--- config.mk ---
export PLATFORM = ihp-sg13g2
export DESIGN_NAME = scan_chain_ctrl
export DESIGN_NICKNAME = d
export VERILOG_FILES = /design/src/rtl/scan_chain_ctrl.sv
export SDC_FILE = /design/constraint.sdc
export NUM_CORES = 1
export LEC_CHECK = 0
export BUFFER_PORTS_ARGS = -buffer_cell sg13g2_buf_2
export CELL_PAD_IN_SITES_DETAIL_PLACEMENT = 1
export CELL_PAD_IN_SITES_GLOBAL_PLACEMENT = 2
export CORE_MARGIN = 22
export CORE_UTILIZATION = 30
export CTS_CLUSTER_SIZE = 7
export DETAILED_ROUTE_END_ITERATION = 10
export GPL_TIMING_DRIVEN = 1
export PLACE_DENSITY_LB_ADDON = 0.1
export SYNTH_ARGS = -nofsm -noshare
export SYNTH_HDL_FRONTEND = slang
export SYNTH_SLANG_ARGS = --single-unit
--- constraint.sdc ---
create_clock -name clk_i -period 1.55 [get_ports clk_i]
set_input_delay 0.465 -clock clk_i [delete_from_list [all_inputs] [get_ports clk_i]]
set_output_delay 0.465 -clock clk_i [all_outputs]
set_load 0.02 [all_outputs]
--- src/rtl/scan_chain_ctrl.sv ---
// Scan chain sequencer: shift a pattern in, pulse one capture clock, shift the result out.
// Optional SCAN_PRESET_EN adds a one-cycle preset (SET_N low) of every cell before loading.
module scan_chain_ctrl #(
  parameter int CHAIN_LEN = 16,
  parameter int CNT_W     = $clog2(CHAIN_LEN) + 1
) (
  input  logic                 clk_i,
  input  logic                 rst_n_i,
  input  logic                 start_i,
  input  logic [CHAIN_LEN-1:0] load_data_i,
  input  logic                 so_i,
  output logic                 te_o,
  output logic                 ti_o,
  output logic                 set_n_o,
  output logic                 busy_o,
  output logic                 done_o,
  output logic [CHAIN_LEN-1:0] unload_data_o
);

  typedef enum logic [2:0] {
    ST_IDLE,
`ifdef SCAN_PRESET_EN
    ST_PRESET,
`endif
    ST_SHIFT_IN,
    ST_CAPTURE,
    ST_SHIFT_OUT,
    ST_DONE
  } state_t;

  localparam logic [CNT_W-1:0] CNT_LAST = CNT_W'(CHAIN_LEN - 1);

  state_t                 state_q, state_d;
  logic [CHAIN_LEN-1:0]   sr_q, sr_d;
  logic [CNT_W-1:0]       cnt_q, cnt_d;
  logic                   te_q, te_d;
  logic                   ti_q, ti_d;
  logic                   set_n_q, set_n_d;
  logic                   busy_q, busy_d;
  logic                   done_q, done_d;
  logic [CHAIN_LEN-1:0]   unload_q, unload_d;

  always_comb begin
    state_d = state_q;
    sr_d    = sr_q;
    cnt_d   = cnt_q;
    case (state_q)
      ST_IDLE: begin
        if (start_i) begin
`ifdef SCAN_PRESET_EN
          state_d = ST_PRESET;
`else
          state_d = ST_SHIFT_IN;
`endif
          sr_d  = load_data_i;
          cnt_d = '0;
        end
      end
`ifdef SCAN_PRESET_EN
      ST_PRESET: begin
        state_d = ST_SHIFT_IN;
      end
`endif
      ST_SHIFT_IN: begin
        sr_d  = {1'b0, sr_q[CHAIN_LEN-1:1]};
        cnt_d = cnt_q + CNT_W'(1);
        if (cnt_q == CNT_LAST) begin
          state_d = ST_CAPTURE;
        end
      end
      ST_CAPTURE: begin
        cnt_d   = '0;
        state_d = ST_SHIFT_OUT;
      end
      ST_SHIFT_OUT: begin
        // Tail cell emerges first and migrates up, so SR[i] ends holding cell i.
        sr_d  = {sr_q[CHAIN_LEN-2:0], so_i};
        cnt_d = cnt_q + CNT_W'(1);
        if (cnt_q == CNT_LAST) begin
          state_d = ST_DONE;
        end
      end
      ST_DONE: begin
        state_d = ST_IDLE;
      end
      default: begin
        state_d = ST_IDLE;
      end
    endcase
  end

  // Outputs are registered from the next state so TE/TI/SET_N never glitch.
  always_comb begin
    te_d     = (state_d == ST_SHIFT_IN) || (state_d == ST_SHIFT_OUT);
    ti_d     = (state_d == ST_SHIFT_IN) ? sr_d[0] : 1'b0;
    busy_d   = (state_d != ST_IDLE) && (state_d != ST_DONE);
    done_d   = (state_d == ST_DONE);
    unload_d = (state_d == ST_DONE) ? sr_d : unload_q;
`ifdef SCAN_PRESET_EN
    set_n_d  = (state_d != ST_PRESET);
`else
    set_n_d  = 1'b1;
`endif
  end

  always_ff @(posedge clk_i) begin
    if (!rst_n_i) begin
      state_q  <= ST_IDLE;
      sr_q     <= '0;
      cnt_q    <= '0;
      te_q     <= 1'b0;
      ti_q     <= 1'b0;
      set_n_q  <= 1'b1;
      busy_q   <= 1'b0;
      done_q   <= 1'b0;
      unload_q <= '0;
    end else begin
      state_q  <= state_d;
      sr_q     <= sr_d;
      cnt_q    <= cnt_d;
      te_q     <= te_d;
      ti_q     <= ti_d;
      set_n_q  <= set_n_d;
      busy_q   <= busy_d;
      done_q   <= done_d;
      unload_q <= unload_d;
    end
  end

  assign te_o          = te_q;
  assign ti_o          = ti_q;
  assign set_n_o       = set_n_q;
  assign busy_o        = busy_q;
  assign done_o        = done_q;
  assign unload_data_o = unload_q;

endmodule

==> impl_metrics.xml, run 1 <==
<?xml version="1.0" encoding="UTF-8"?>
<metrics>
  <group name="pwr">
    <metric name="cellLeakagePower" unit="uW">0.503</metric>
    <metric name="totalPowerFinal" unit="uW">2180</metric>
    <metric name="power.ir.vdd_worst" unit="uV">4760</metric>
    <metric name="power.density_cell_area" unit="nW/um2">442</metric>
  </group>
  <group name="logic_synthesis">
    <metric name="post_synthesis_sequential_area_ratio" unit="%">50.3</metric>
    <metric name="yosys_top_cell_by_area" unit="">sg13g2_dfrbpq_1</metric>
    <metric name="synth.ff_latch_count" unit="">42</metric>
    <metric name="netlist-cell-type-count" unit="">29</metric>
    <metric name="syn_area" unit="um2">4090</metric>
    <metric name="ranking_of_synthesized_cells_by_area" unit="">sg13g2_dfrbpq_1 (50%), sg13g2_nand2b_1 (7.5%), sg13g2_a21oi_1 (6.2%), sg13g2_o21ai_1 (4.7%), sg13g2_nor2_1 (3.7%)</metric>
    <metric name="synth_cells" unit="">251</metric>
    <metric name="post-synth-top-area-fraction" unit="%">50.3</metric>
    <metric name="synthesis.area_per_instance" unit="um2">16.3</metric>
    <metric name="ys_warns" unit="">1</metric>
  </group>
  <group name="sta">
    <metric name="fmaxAchievable" unit="MHz">754</metric>
    <metric name="hold_violations" unit="">0</metric>
    <metric name="final_min_period_over_clock_period" unit="%">85.6</metric>
    <metric name="fanout_violations" unit="">0</metric>
    <metric name="rsz0062_at_grt" unit="">no</metric>
    <metric name="worst_slew_pin_slew" unit="ns">0.379</metric>
    <metric name="timing.clock.skew" unit="ns">0.00290</metric>
    <metric name="setup_viol" unit="">0</metric>
    <metric name="slew_viol_final" unit="">0</metric>
    <metric name="max_slew_margin" unit="%">84.9</metric>
    <metric name="final.setup.tns" unit="ns">0</metric>
    <metric name="layout_min_cycle_time" unit="ns">1.33</metric>
  </group>
  <group name="floorplanning">
    <metric name="number_of_top_level_pins" unit="">41</metric>
    <metric name="placementRows" unit="">30</metric>
    <metric name="floorplan.core_area" unit="um2">13200</metric>
    <metric name="tapcell.inserted" unit="">0</metric>
    <metric name="die_w" unit="um">161</metric>
    <metric name="die_height" unit="um">161</metric>
    <metric name="initial_core_util" unit="%">30.9</metric>
    <metric name="design.die.area" unit="um2">25800</metric>
  </group>
  <group name="worst_setup_path">
    <metric name="start_kind" unit="">flop</metric>
    <metric name="crit_top_cell" unit="">sg13g2_buf_1</metric>
    <metric name="timing.critical_path.cells" unit="">buf_1, buf_1, buf_2</metric>
    <metric name="worst_ep_arrival_time" unit="ns">0.86</metric>
    <metric name="worst-endpoint-required" unit="ns">1.08</metric>
    <metric name="maximum_fanout_encountered_on_the_critical_timing_path" unit="">6</metric>
    <metric name="worst-setup-path-type" unit="">flop to output port</metric>
    <metric name="timing.critical_path.slowest_cell_delay" unit="ns">0.22</metric>
    <metric name="cp-end-kind" unit="">output port</metric>
    <metric name="cp_num_cells" unit="">3</metric>
    <metric name="crit_family" unit="">buffers and inverters</metric>
    <metric name="worst_path_max_delay_cell" unit="">sg13g2_dfrbpq_1</metric>
    <metric name="path_buf_inv" unit="">3</metric>
    <metric name="worst_r2r_path_depth" unit="">5</metric>
  </group>
  <group name="drt">
    <metric name="via_per_inst" unit="">5.61</metric>
    <metric name="wirelength" unit="mm">9.43</metric>
    <metric name="drt_first_iter_violations" unit="">98</metric>
    <metric name="detail-route-antenna-nets" unit="">0</metric>
    <metric name="post-route-drc-count" unit="">0</metric>
    <metric name="drt-pass1-iter-count" unit="">4</metric>
    <metric name="route.detailed.wl_per_inst" unit="um">26.4</metric>
    <metric name="via_count" unit="">2004</metric>
  </group>
  <group name="cts">
    <metric name="cts_buffer_depth" unit="">2</metric>
    <metric name="cts_post_setup_buffers_inserted" unit="">0</metric>
    <metric name="insertion_delay_to_the_later_sink_of_the_worst_skew_pair" unit="ns">0.23</metric>
    <metric name="clock_tree.htree_level_count" unit="">3</metric>
    <metric name="clk_pin_slew_worst_paths" unit="ns">0.05</metric>
    <metric name="cts-root-buf" unit="">sg13g2_buf_4</metric>
    <metric name="cts.sink_count" unit="">42</metric>
    <metric name="post_cts_resize_count" unit="">0</metric>
    <metric name="tritoncts" unit="">done</metric>
    <metric name="holdBufCountCts" unit="">0</metric>
    <metric name="tritoncts.num_buffers" unit="">9</metric>
  </group>
  <group name="layout">
    <metric name="num_antenna_cells" unit="">0</metric>
    <metric name="final_design_area_no_fill" unit="um2">4930</metric>
    <metric name="fraction_of_final_layout_cells_sized_beyond_drive_strength_1" unit="%">15.4</metric>
    <metric name="layout.core_utilization" unit="%">37.3</metric>
    <metric name="final_nets" unit="">373</metric>
    <metric name="area_growth" unit="%">20.6</metric>
    <metric name="fill_cells" unit="">976</metric>
  </group>
  <group name="grt">
    <metric name="grt_max_degree" unit="">9</metric>
    <metric name="first_global_vias" unit="">2263</metric>
    <metric name="grt_first_pass_wirelength" unit="mm">14.6</metric>
    <metric name="global_route.overflow_total" unit="">0</metric>
    <metric name="antenna_found_initial" unit="">0</metric>
    <metric name="grt_util_all_layers" unit="%">5.13</metric>
  </group>
  <group name="worst_hold_path">
    <metric name="worst_hold_path_type" unit="">flop to flop</metric>
    <metric name="hold_path_depth" unit="">2</metric>
  </group>
  <group name="job">
    <metric name="timing.max_cap.violations" unit="">0</metric>
  </group>
  <group name="placed_design">
    <metric name="portBuffers" unit="">39</metric>
    <metric name="dp.final_hpwl" unit="mm">7.47</metric>
    <metric name="dpl_cell_area" unit="um2">4770</metric>
    <metric name="place.gp.congestion" unit="">0.488</metric>
  </group>
  <group name="outcome">
    <metric name="outcome" unit="">completed</metric>
  </group>
</metrics>
metrics by stage:
stage | hold slack (ns) | std cells | setup slack (ns)
2_1_floorplan | 0.295 | 293 | 0.316
3_3_place_gp | 0.295 | 342 | 0.206
3_5_place_dp | 0.297 | 342 | 0.193
4_1_cts | 0.311 | 357 | 0.198
5_1_grt | 0.328 | 357 | 0.101
6_report | 0.307 | 357 | 0.223
state kept, by name, summed over array words and instances (netlist names):
register / count
te_o: 1
sr_q: 16
state_q: 2
cnt_q: 5
ti_o: 1
unload_data_o: 16
busy_o: 1
cell usage after synthesis (all sizes together):
master   n
a21o     1
a21oi   28
a221oi   9
a22oi    7
and2     4
and3     8
buf     21
dfrbpq  42
inv      3
mux2     4
nand2   10
nand2b  34
nand3   10
nand3b   1
nand4    1
nor2    21
nor2b    3
nor3    11
nor4     1
o21ai   21
or2      3
or3      6
tiehi    1
xnor2    1
worst register-to-register path, stage delays in order, from the launching register on:
cell and delay [ns]:
sg13g2_dfrbpq_1 0.25, sg13g2_nand4_1 0.18, sg13g2_nor4_2 0.37, sg13g2_buf_1 0.21
sg13g2_and3_1 0.15, sg13g2_nor3_2 0.04
power by group:
group          internal [uW]  switching, uW  total (uW)
sequential              1500           20.2        1520
clock                    225            269         495
combinational           69.4           95.7         165
cell type report:
| cell class | instances | area [um2] | share of cell area, % |
|---|---|---|---|
| clock buffers | 9 | 131 | 2.65 |
| clock inverters | 6 | 32.7 | 0.662 |
| inverters | 3 | 16.3 | 0.331 |
| multi-input cells | 184 | 1800 | 36.4 |
| flip-flops and latches | 42 | 2060 | 41.7 |
| tie cells | 43 | 312 | 6.33 |
| repair buffers | 70 | 586 | 11.9 |
per-layer routing:
| metal | track usage [%] | vias up | routed length (um) |
|---|---|---|---|
| Metal1 | - | 1074 | - |
| Metal2 | 12.7 | 911 | 5020 |
| Metal3 | 8.33 | 19 | 4340 |
| Metal4 | 0 | 0 | 76 |
| Metal5 | 0 | - | 0 |
layout by cell type (no fill, tap or decap), types with 4 or more instances in the layout:
cell type,Yosys,layout
sg13g2_tiehi,1,43
sg13g2_buf_2,1,43
sg13g2_dfrbpq_1,42,42
sg13g2_nand2b_1,34,34
sg13g2_a21oi_1,28,28
sg13g2_buf_1,16,27
sg13g2_nor2_1,21,21
sg13g2_o21ai_1,21,21
sg13g2_nand2_1,10,10
sg13g2_nand3_1,10,10
sg13g2_nor3_1,10,10
sg13g2_inv_1,3,9
sg13g2_a221oi_1,9,9
sg13g2_buf_4,1,9
sg13g2_and3_1,8,8
sg13g2_a22oi_1,7,7
sg13g2_or3_1,5,5
sg13g2_mux2_1,4,4
sg13g2_and2_1,4,4
worst paths after layout:
path,startpoint,to,slack (ns)
setup / recovery,te_o,te_o,0.22
hold / removal,unload_data_o[9],unload_data_o[9],0.31
setup reg to reg,cnt_q[0],unload_data_o[3],0.24
hold reg to reg,unload_data_o[9],unload_data_o[9],0.31
cells by family (layout without fill, tap and decap cells):
| family | Yosys count | after routing | share of synthesized area (%) |
|---|---|---|---|
| and+or+nand+nor | 113 | 113 | 25.6 |
| AOI/OAI and AO/OA | 66 | 66 | 16.2 |
| xor gates and xnor gates | 1 | 1 | 0.355 |
| buffers and inverters | 24 | 88 | 5.55 |
| DFF | 42 | 42 | 50.3 |
| other | 1 | 43 | 0.177 |
| muxes | 4 | 4 | 1.77 |
No activity file was read; power rests on OpenSTA's default activity.
==> run 2, diff against run 1 <==
--- a/config.mk
+++ b/config.mk
@@ -9,7 +9,7 @@
 export CELL_PAD_IN_SITES_DETAIL_PLACEMENT = 1
 export CELL_PAD_IN_SITES_GLOBAL_PLACEMENT = 2
 export CORE_MARGIN = 22
-export CORE_UTILIZATION = 30
+export CORE_UTILIZATION = 37
 export CTS_CLUSTER_SIZE = 7
 export DETAILED_ROUTE_END_ITERATION = 10
 export GPL_TIMING_DRIVEN = 1
==> run 2 against run 1 <==
Net effect:
- global-route usage increased by 0.51 points
- utilization rose by 8.9 points
- clock skew increased by 0.0050 ns
- register-to-register slack improved by 0.03 ns
- flip-flop and latch count unchanged
- critical path depth unchanged
- routed wire length down 5.9%
- highest routed layer unchanged
- largest power group unchanged
- worst setup slack lost 0.060 ns
- hold slack lost 0.00071 ns
- via count is 2.4% lower
==> impl_metrics.xml, run 2 (same netlist as run 1, synthesis figures left out) <==
<?xml version="1.0" encoding="UTF-8"?>
<metrics>
  <group name="worst_setup_path">
    <metric name="rr_startpoint" unit="">cnt_q[0]</metric>
    <metric name="start_kind" unit="">flop</metric>
    <metric name="cp-end-kind" unit="">output port</metric>
    <metric name="worst_ep_arrival_time" unit="ns">0.92</metric>
    <metric name="maximum_fanout_encountered_on_the_critical_timing_path" unit="">8</metric>
    <metric name="worst-endpoint-required" unit="ns">1.08</metric>
    <metric name="crit_top_cell" unit="">sg13g2_buf_1</metric>
    <metric name="worst-setup-path-type" unit="">flop to output port</metric>
    <metric name="worst_path_max_delay_cell" unit="">sg13g2_dfrbpq_1</metric>
    <metric name="timing.critical_path.slowest_cell_delay" unit="ns">0.27</metric>
    <metric name="crit-reg2reg-capture" unit="">unload_data_o[12]</metric>
    <metric name="timing.critical_path.cells" unit="">buf_1, buf_1, buf_2</metric>
    <metric name="worst_r2r_path_depth" unit="">6</metric>
    <metric name="setup.reg_to_reg.worst_slack" unit="ns">0.27</metric>
  </group>
  <group name="drt">
    <metric name="post-route-drc-count" unit="">0</metric>
    <metric name="route.detailed.wl_per_inst" unit="um">24.9</metric>
    <metric name="detail-route-antenna-nets" unit="">0</metric>
    <metric name="drt_first_iter_violations" unit="">84</metric>
    <metric name="wirelength" unit="mm">8.87</metric>
    <metric name="via_per_inst" unit="">5.49</metric>
    <metric name="drt-pass1-iter-count" unit="">4</metric>
    <metric name="via_count" unit="">1956</metric>
  </group>
  <group name="sta">
    <metric name="timing.clock.skew" unit="ns">0.00793</metric>
    <metric name="final_min_period_over_clock_period" unit="%">89.5</metric>
    <metric name="worst_slew_pin_slew" unit="ns">0.297</metric>
    <metric name="fmaxAchievable" unit="MHz">721</metric>
    <metric name="fanout_violations" unit="">0</metric>
    <metric name="slew_viol_final" unit="">0</metric>
    <metric name="worst_slack" unit="ns">0.163</metric>
    <metric name="max_slew_margin" unit="%">88.2</metric>
    <metric name="setup_viol" unit="">0</metric>
    <metric name="final.setup.tns" unit="ns">0</metric>
    <metric name="layout_min_cycle_time" unit="ns">1.39</metric>
    <metric name="rsz0062_at_grt" unit="">no</metric>
    <metric name="hold_violations" unit="">0</metric>
  </group>
  <group name="layout">
    <metric name="layout.core_utilization" unit="%">46.2</metric>
    <metric name="fill_cells" unit="">775</metric>
    <metric name="num_antenna_cells" unit="">0</metric>
    <metric name="sequential_cell_area" unit="um2">2060</metric>
    <metric name="fraction_of_final_layout_cells_sized_beyond_drive_strength_1" unit="%">15.7</metric>
    <metric name="area_growth" unit="%">20.8</metric>
    <metric name="multi_input_comb_area" unit="um2">1800</metric>
    <metric name="final_nets" unit="">372</metric>
    <metric name="final_design_area_no_fill" unit="um2">4940</metric>
    <metric name="final_cell_mix" unit="">sg13g2_tiehi (43), sg13g2_dfrbpq_1 (42), sg13g2_buf_2 (42)</metric>
    <metric name="mostFrequentLayoutCell" unit="">sg13g2_tiehi</metric>
  </group>
  <group name="pwr">
    <metric name="power.sequential.fraction" unit="%">70.2</metric>
    <metric name="share_clk_of_total_power" unit="%">22.3</metric>
    <metric name="power.density_cell_area" unit="nW/um2">440</metric>
    <metric name="power_report.internal_total" unit="uW">1800</metric>
    <metric name="netSwitchingPower" unit="uW">373</metric>
    <metric name="cellLeakagePower" unit="uW">0.341</metric>
    <metric name="totalPowerFinal" unit="uW">2170</metric>
    <metric name="power.share.switching" unit="%">17.2</metric>
    <metric name="p_comb_share" unit="%">7.5</metric>
    <metric name="power.ir.vdd_worst" unit="uV">4750</metric>
  </group>
  <group name="grt">
    <metric name="global_route.overflow_total" unit="">0</metric>
    <metric name="grt_util_all_layers" unit="%">5.64</metric>
    <metric name="grt_max_degree" unit="">9</metric>
    <metric name="grt_first_pass_wirelength" unit="mm">13.8</metric>
    <metric name="antenna_found_initial" unit="">0</metric>
    <metric name="first_global_vias" unit="">2144</metric>
  </group>
  <group name="floorplanning">
    <metric name="initial_core_util" unit="%">38.3</metric>
    <metric name="design.die.area" unit="um2">22200</metric>
    <metric name="die_height" unit="um">149</metric>
    <metric name="placementRows" unit="">27</metric>
    <metric name="die_w" unit="um">149</metric>
    <metric name="floorplan.core_area" unit="um2">10700</metric>
    <metric name="tapcell.inserted" unit="">0</metric>
    <metric name="number_of_top_level_pins" unit="">41</metric>
  </group>
  <group name="worst_hold_path">
    <metric name="min_from" unit="">unload_data_o[14]</metric>
    <metric name="worst_hold_path_type" unit="">flop to flop</metric>
    <metric name="timing.hold.worst_endpoint" unit="">unload_data_o[14]</metric>
    <metric name="hold_path_depth" unit="">2</metric>
  </group>
  <group name="cts">
    <metric name="post_cts_resize_count" unit="">0</metric>
    <metric name="tritoncts" unit="">done</metric>
    <metric name="cts_buffer_depth" unit="">2</metric>
    <metric name="clock_tree.htree_level_count" unit="">3</metric>
    <metric name="tritoncts.num_buffers" unit="">9</metric>
    <metric name="cts_post_setup_buffers_inserted" unit="">0</metric>
    <metric name="holdBufCountCts" unit="">0</metric>
    <metric name="cts.sink_count" unit="">42</metric>
    <metric name="cts-root-buf" unit="">sg13g2_buf_4</metric>
    <metric name="insertion_delay_to_the_later_sink_of_the_worst_skew_pair" unit="ns">0.23</metric>
    <metric name="clk_pin_slew_worst_paths" unit="ns">0.05</metric>
  </group>
  <group name="placed_design">
    <metric name="dp.final_hpwl" unit="mm">7.02</metric>
    <metric name="place.gp.congestion" unit="">0.485</metric>
    <metric name="dpl_cell_area" unit="um2">4780</metric>
    <metric name="dpl_worst_slack" unit="ns">0.132</metric>
    <metric name="portBuffers" unit="">39</metric>
  </group>
  <group name="job">
    <metric name="timing.max_cap.violations" unit="">0</metric>
  </group>
  <group name="outcome">
    <metric name="outcome" unit="">completed</metric>
  </group>
</metrics>
## run 2: cell type report
class / instances / area share, %
inverter: 3 / 0.331
clock inverter: 6 / 0.661
multi-input combinational: 184 / 36.4
timing repair buffer: 69 / 12.0
sequential: 42 / 41.7
clock buffer: 9 / 2.65
tie: 43 / 6.32
## run 2: worst max-delay path: cells and delay by family, from the launching register on
family	cells	cell delay, ns
buffers and inverters	3	0.41
flip-flops	1	0.27
## run 2: worst max-delay path by stage
stage / from / end / slack (ns)
2_1_floorplan: start_i / sr_q[2] / 0.32
3_3_place_gp: start_i / sr_q[9] / 0.17
3_5_place_dp: start_i / sr_q[13] / 0.13
4_1_cts: te_o / te_o / 0.13
5_1_grt: te_o / te_o / 0.06
6_report: te_o / te_o / 0.16
## run 2: power by group through the flow
| stage | clock network, uW | registers [uW] | logic [uW] |
|---|---|---|---|
| 2_1_floorplan | 0 | 1540 | 107 |
| 3_3_place_gp | 0 | 1540 | 160 |
| 3_5_place_dp | 0 | 1540 | 161 |
| 4_1_cts | 505 | 1520 | 162 |
| 5_1_grt | 549 | 1530 | 182 |
| 6_report | 485 | 1520 | 162 |
## run 2: stage by stage
stage | std cells | hold WS, ns
after global placement | 341 | 0.294
after CTS | 356 | 0.309
final | 356 | 0.306
after detailed placement | 341 | 0.296
after floorplan | 293 | 0.295
after global routing | 356 | 0.320
## run 2: routing by layer
| metal | GRT usage (%) | wire [um] | up-vias |
|---|---|---|---|
| Metal1 | - | - | 1075 |
| Metal2 | 14.1 | 4770 | 865 |
| Metal3 | 9.07 | 4020 | 16 |
| Metal4 | 0 | 84 | 0 |
| Metal5 | 0 | 0 | - |
==> run 3, diff against run 2 <==
--- a/config.mk
+++ b/config.mk
@@ -9,11 +9,11 @@
 export CELL_PAD_IN_SITES_DETAIL_PLACEMENT = 1
 export CELL_PAD_IN_SITES_GLOBAL_PLACEMENT = 2
 export CORE_MARGIN = 22
-export CORE_UTILIZATION = 37
+export CORE_UTILIZATION = 40
 export CTS_CLUSTER_SIZE = 7
 export DETAILED_ROUTE_END_ITERATION = 10
 export GPL_TIMING_DRIVEN = 1
-export PLACE_DENSITY_LB_ADDON = 0.1
+export PLACE_DENSITY = 0.88
 export SYNTH_ARGS = -nofsm -noshare
 export SYNTH_HDL_FRONTEND = slang
 export SYNTH_SLANG_ARGS = --single-unit
==> constraint.sdc (replaced) <==
create_clock -name clk_i -period 1.8 [get_ports clk_i]
set_input_delay 0.54 -clock clk_i [delete_from_list [all_inputs] [get_ports clk_i]]
set_output_delay 0.54 -clock clk_i [all_outputs]
set_load 0.02 [all_outputs]
==> run 3 against run 2 <==
Net effect:
- non-clock buffer count fell by 3
- sequential power fell by 14%
- critical path depth did not move
- sequential share of layout area rose by 0.36 points
- worst setup slack improved by 0.12 ns
- critical endpoint unchanged
==> impl_metrics.xml, run 3 (same netlist as run 1, synthesis figures left out) <==
<?xml version="1.0" encoding="UTF-8"?>
<metrics>
  <group name="drt">
    <metric name="detail-route-antenna-nets" unit="">0</metric>
    <metric name="via_per_inst" unit="">5.51</metric>
    <metric name="drt-pass1-iter-count" unit="">4</metric>
    <metric name="post-route-drc-count" unit="">0</metric>
    <metric name="drt_first_iter_violations" unit="">63</metric>
    <metric name="metal3_length" unit="mm">3.91</metric>
    <metric name="via_count" unit="">1945</metric>
    <metric name="wl_metal2" unit="mm">4.77</metric>
    <metric name="wirelength" unit="mm">8.74</metric>
    <metric name="metal4_length" unit="um">53</metric>
    <metric name="route.detailed.wl_per_inst" unit="um">24.8</metric>
  </group>
  <group name="sta">
    <metric name="worst_slew_pin_slew" unit="ns">0.342</metric>
    <metric name="layout_min_cycle_time" unit="ns">1.51</metric>
    <metric name="max_slew_margin" unit="%">86.4</metric>
    <metric name="fanout_violations" unit="">0</metric>
    <metric name="final.setup.tns" unit="ns">0</metric>
    <metric name="fmaxAchievable" unit="MHz">660</metric>
    <metric name="timing.clock.skew" unit="ns">0.00644</metric>
    <metric name="hold_violations" unit="">0</metric>
    <metric name="setup_viol" unit="">0</metric>
    <metric name="fin_worst_hold_slack" unit="ns">0.305</metric>
    <metric name="rsz0062_at_grt" unit="">no</metric>
    <metric name="slew_viol_final" unit="">0</metric>
    <metric name="final_min_period_over_clock_period" unit="%">84.1</metric>
  </group>
  <group name="layout">
    <metric name="final_cell_mix" unit="">sg13g2_tiehi (43), sg13g2_dfrbpq_1 (42), sg13g2_buf_2 (39)</metric>
    <metric name="mostFrequentLayoutCell" unit="">sg13g2_tiehi</metric>
    <metric name="num_antenna_cells" unit="">0</metric>
    <metric name="final_nets" unit="">369</metric>
    <metric name="fraction_of_final_layout_cells_sized_beyond_drive_strength_1" unit="%">14.4</metric>
    <metric name="area_growth" unit="%">19.7</metric>
    <metric name="layout.core_utilization" unit="%">49.4</metric>
  </group>
  <group name="floorplanning">
    <metric name="die_height" unit="um">145</metric>
    <metric name="placementRows" unit="">26</metric>
    <metric name="tapcell.inserted" unit="">0</metric>
    <metric name="design.die.area" unit="um2">21100</metric>
    <metric name="number_of_top_level_pins" unit="">41</metric>
    <metric name="die_w" unit="um">145</metric>
    <metric name="floorplan.core_area" unit="um2">9910</metric>
    <metric name="initial_core_util" unit="%">41.3</metric>
  </group>
  <group name="worst_setup_path">
    <metric name="maximum_fanout_encountered_on_the_critical_timing_path" unit="">7</metric>
    <metric name="worst-endpoint-required" unit="ns">1.26</metric>
    <metric name="crit-reg2reg-capture" unit="">sr_q[8]</metric>
    <metric name="rr_startpoint" unit="">state_q[1]</metric>
    <metric name="setup.reg_to_reg.worst_slack" unit="ns">0.44</metric>
    <metric name="worst_r2r_path_depth" unit="">7</metric>
    <metric name="cp-end-kind" unit="">output port</metric>
    <metric name="worst-setup-path-type" unit="">flop to output port</metric>
    <metric name="start_kind" unit="">flop</metric>
    <metric name="worst_ep_arrival_time" unit="ns">0.97</metric>
    <metric name="setup.worst_path.start" unit="">te_o</metric>
  </group>
  <group name="outcome">
    <metric name="outcome" unit="">completed</metric>
  </group>
  <group name="cts">
    <metric name="post_cts_resize_count" unit="">0</metric>
    <metric name="tritoncts" unit="">done</metric>
    <metric name="cts.sink_count" unit="">42</metric>
    <metric name="cts_buffer_depth" unit="">2</metric>
    <metric name="clk_pin_slew_worst_paths" unit="ns">0.04</metric>
    <metric name="insertion_delay_to_the_later_sink_of_the_worst_skew_pair" unit="ns">0.23</metric>
    <metric name="clock_tree.htree_level_count" unit="">3</metric>
    <metric name="holdBufCountCts" unit="">0</metric>
    <metric name="tritoncts.num_buffers" unit="">9</metric>
    <metric name="cts_post_setup_buffers_inserted" unit="">0</metric>
    <metric name="cts-root-buf" unit="">sg13g2_buf_4</metric>
  </group>
  <group name="placed_design">
    <metric name="portBuffers" unit="">39</metric>
    <metric name="place.gp.congestion" unit="">0.519</metric>
    <metric name="dp.final_hpwl" unit="mm">7.02</metric>
  </group>
  <group name="grt">
    <metric name="grt_util_all_layers" unit="%">5.74</metric>
    <metric name="antenna_found_initial" unit="">0</metric>
    <metric name="first_global_vias" unit="">2155</metric>
    <metric name="global_route.overflow_total" unit="">0</metric>
    <metric name="grt_first_pass_wirelength" unit="mm">13.6</metric>
    <metric name="grt_max_degree" unit="">9</metric>
  </group>
  <group name="worst_hold_path">
    <metric name="timing.hold.worst_endpoint" unit="">unload_data_o[14]</metric>
    <metric name="worst_hold_path_type" unit="">flop to flop</metric>
    <metric name="hold_path_depth" unit="">2</metric>
    <metric name="min_from" unit="">unload_data_o[14]</metric>
  </group>
  <group name="pwr">
    <metric name="totalPowerFinal" unit="uW">1860</metric>
    <metric name="power.ir.vdd_worst" unit="uV">3210</metric>
    <metric name="power.density_cell_area" unit="nW/um2">380</metric>
    <metric name="cellLeakagePower" unit="uW">0.297</metric>
  </group>
  <group name="job">
    <metric name="timing.max_cap.violations" unit="">0</metric>
  </group>
</metrics>
## run 3: power by group
group	total (uW)	switching, uW	internal (uW)
clock network	412	218	194
registers	1310	18.5	1290
logic	137	79.1	58.0
total	1860	315	1550
## run 3: critical path, stage by stage (launching register included)
cell             delay [ns]
sg13g2_dfrbpq_1        0.26
sg13g2_buf_1           0.19
sg13g2_buf_1           0.17
sg13g2_buf_2           0.13
## run 3: cell type report
class                      instances  area [um2]
tie                               43         312
fill                             709        5010
inverter                           3        16.3
clock buffer                       9         131
sequential                        42        2060
clock inverter                     6        32.7
multi-input combinational        184        1800
timing repair buffer              66         550
## run 3: metal layers
layer | vias up | share of wire [%] | GRT usage (%)
Metal2 | 861 | 55 | 14.3
Metal5 | - | 0 | 0
Metal3 | 12 | 45 | 9.28
Metal1 | 1072 | - | -
Metal4 | 0 | 0.61 | 0
## run 3: worst max-delay path by stage
stage / end / slack (ns) / cells past startpoint
after floorplan: sr_q[2] / 0.49 / 6
after global placement: unload_data_o[15] / 0.39 / 7
after detailed placement: unload_data_o[15] / 0.35 / 7
after CTS: te_o / 0.25 / 3
after global routing: te_o / 0.19 / 3
final: te_o / 0.29 / 3
## run 3: per-stage QoR
step	cell area, um2	setup WS, ns	std cells
5_1_grt	4900	0.187	353
2_1_floorplan	4390	0.491	293
6_report	4900	0.286	353
4_1_cts	4900	0.252	353
3_5_place_dp	4730	0.350	338
3_3_place_gp	4730	0.387	338
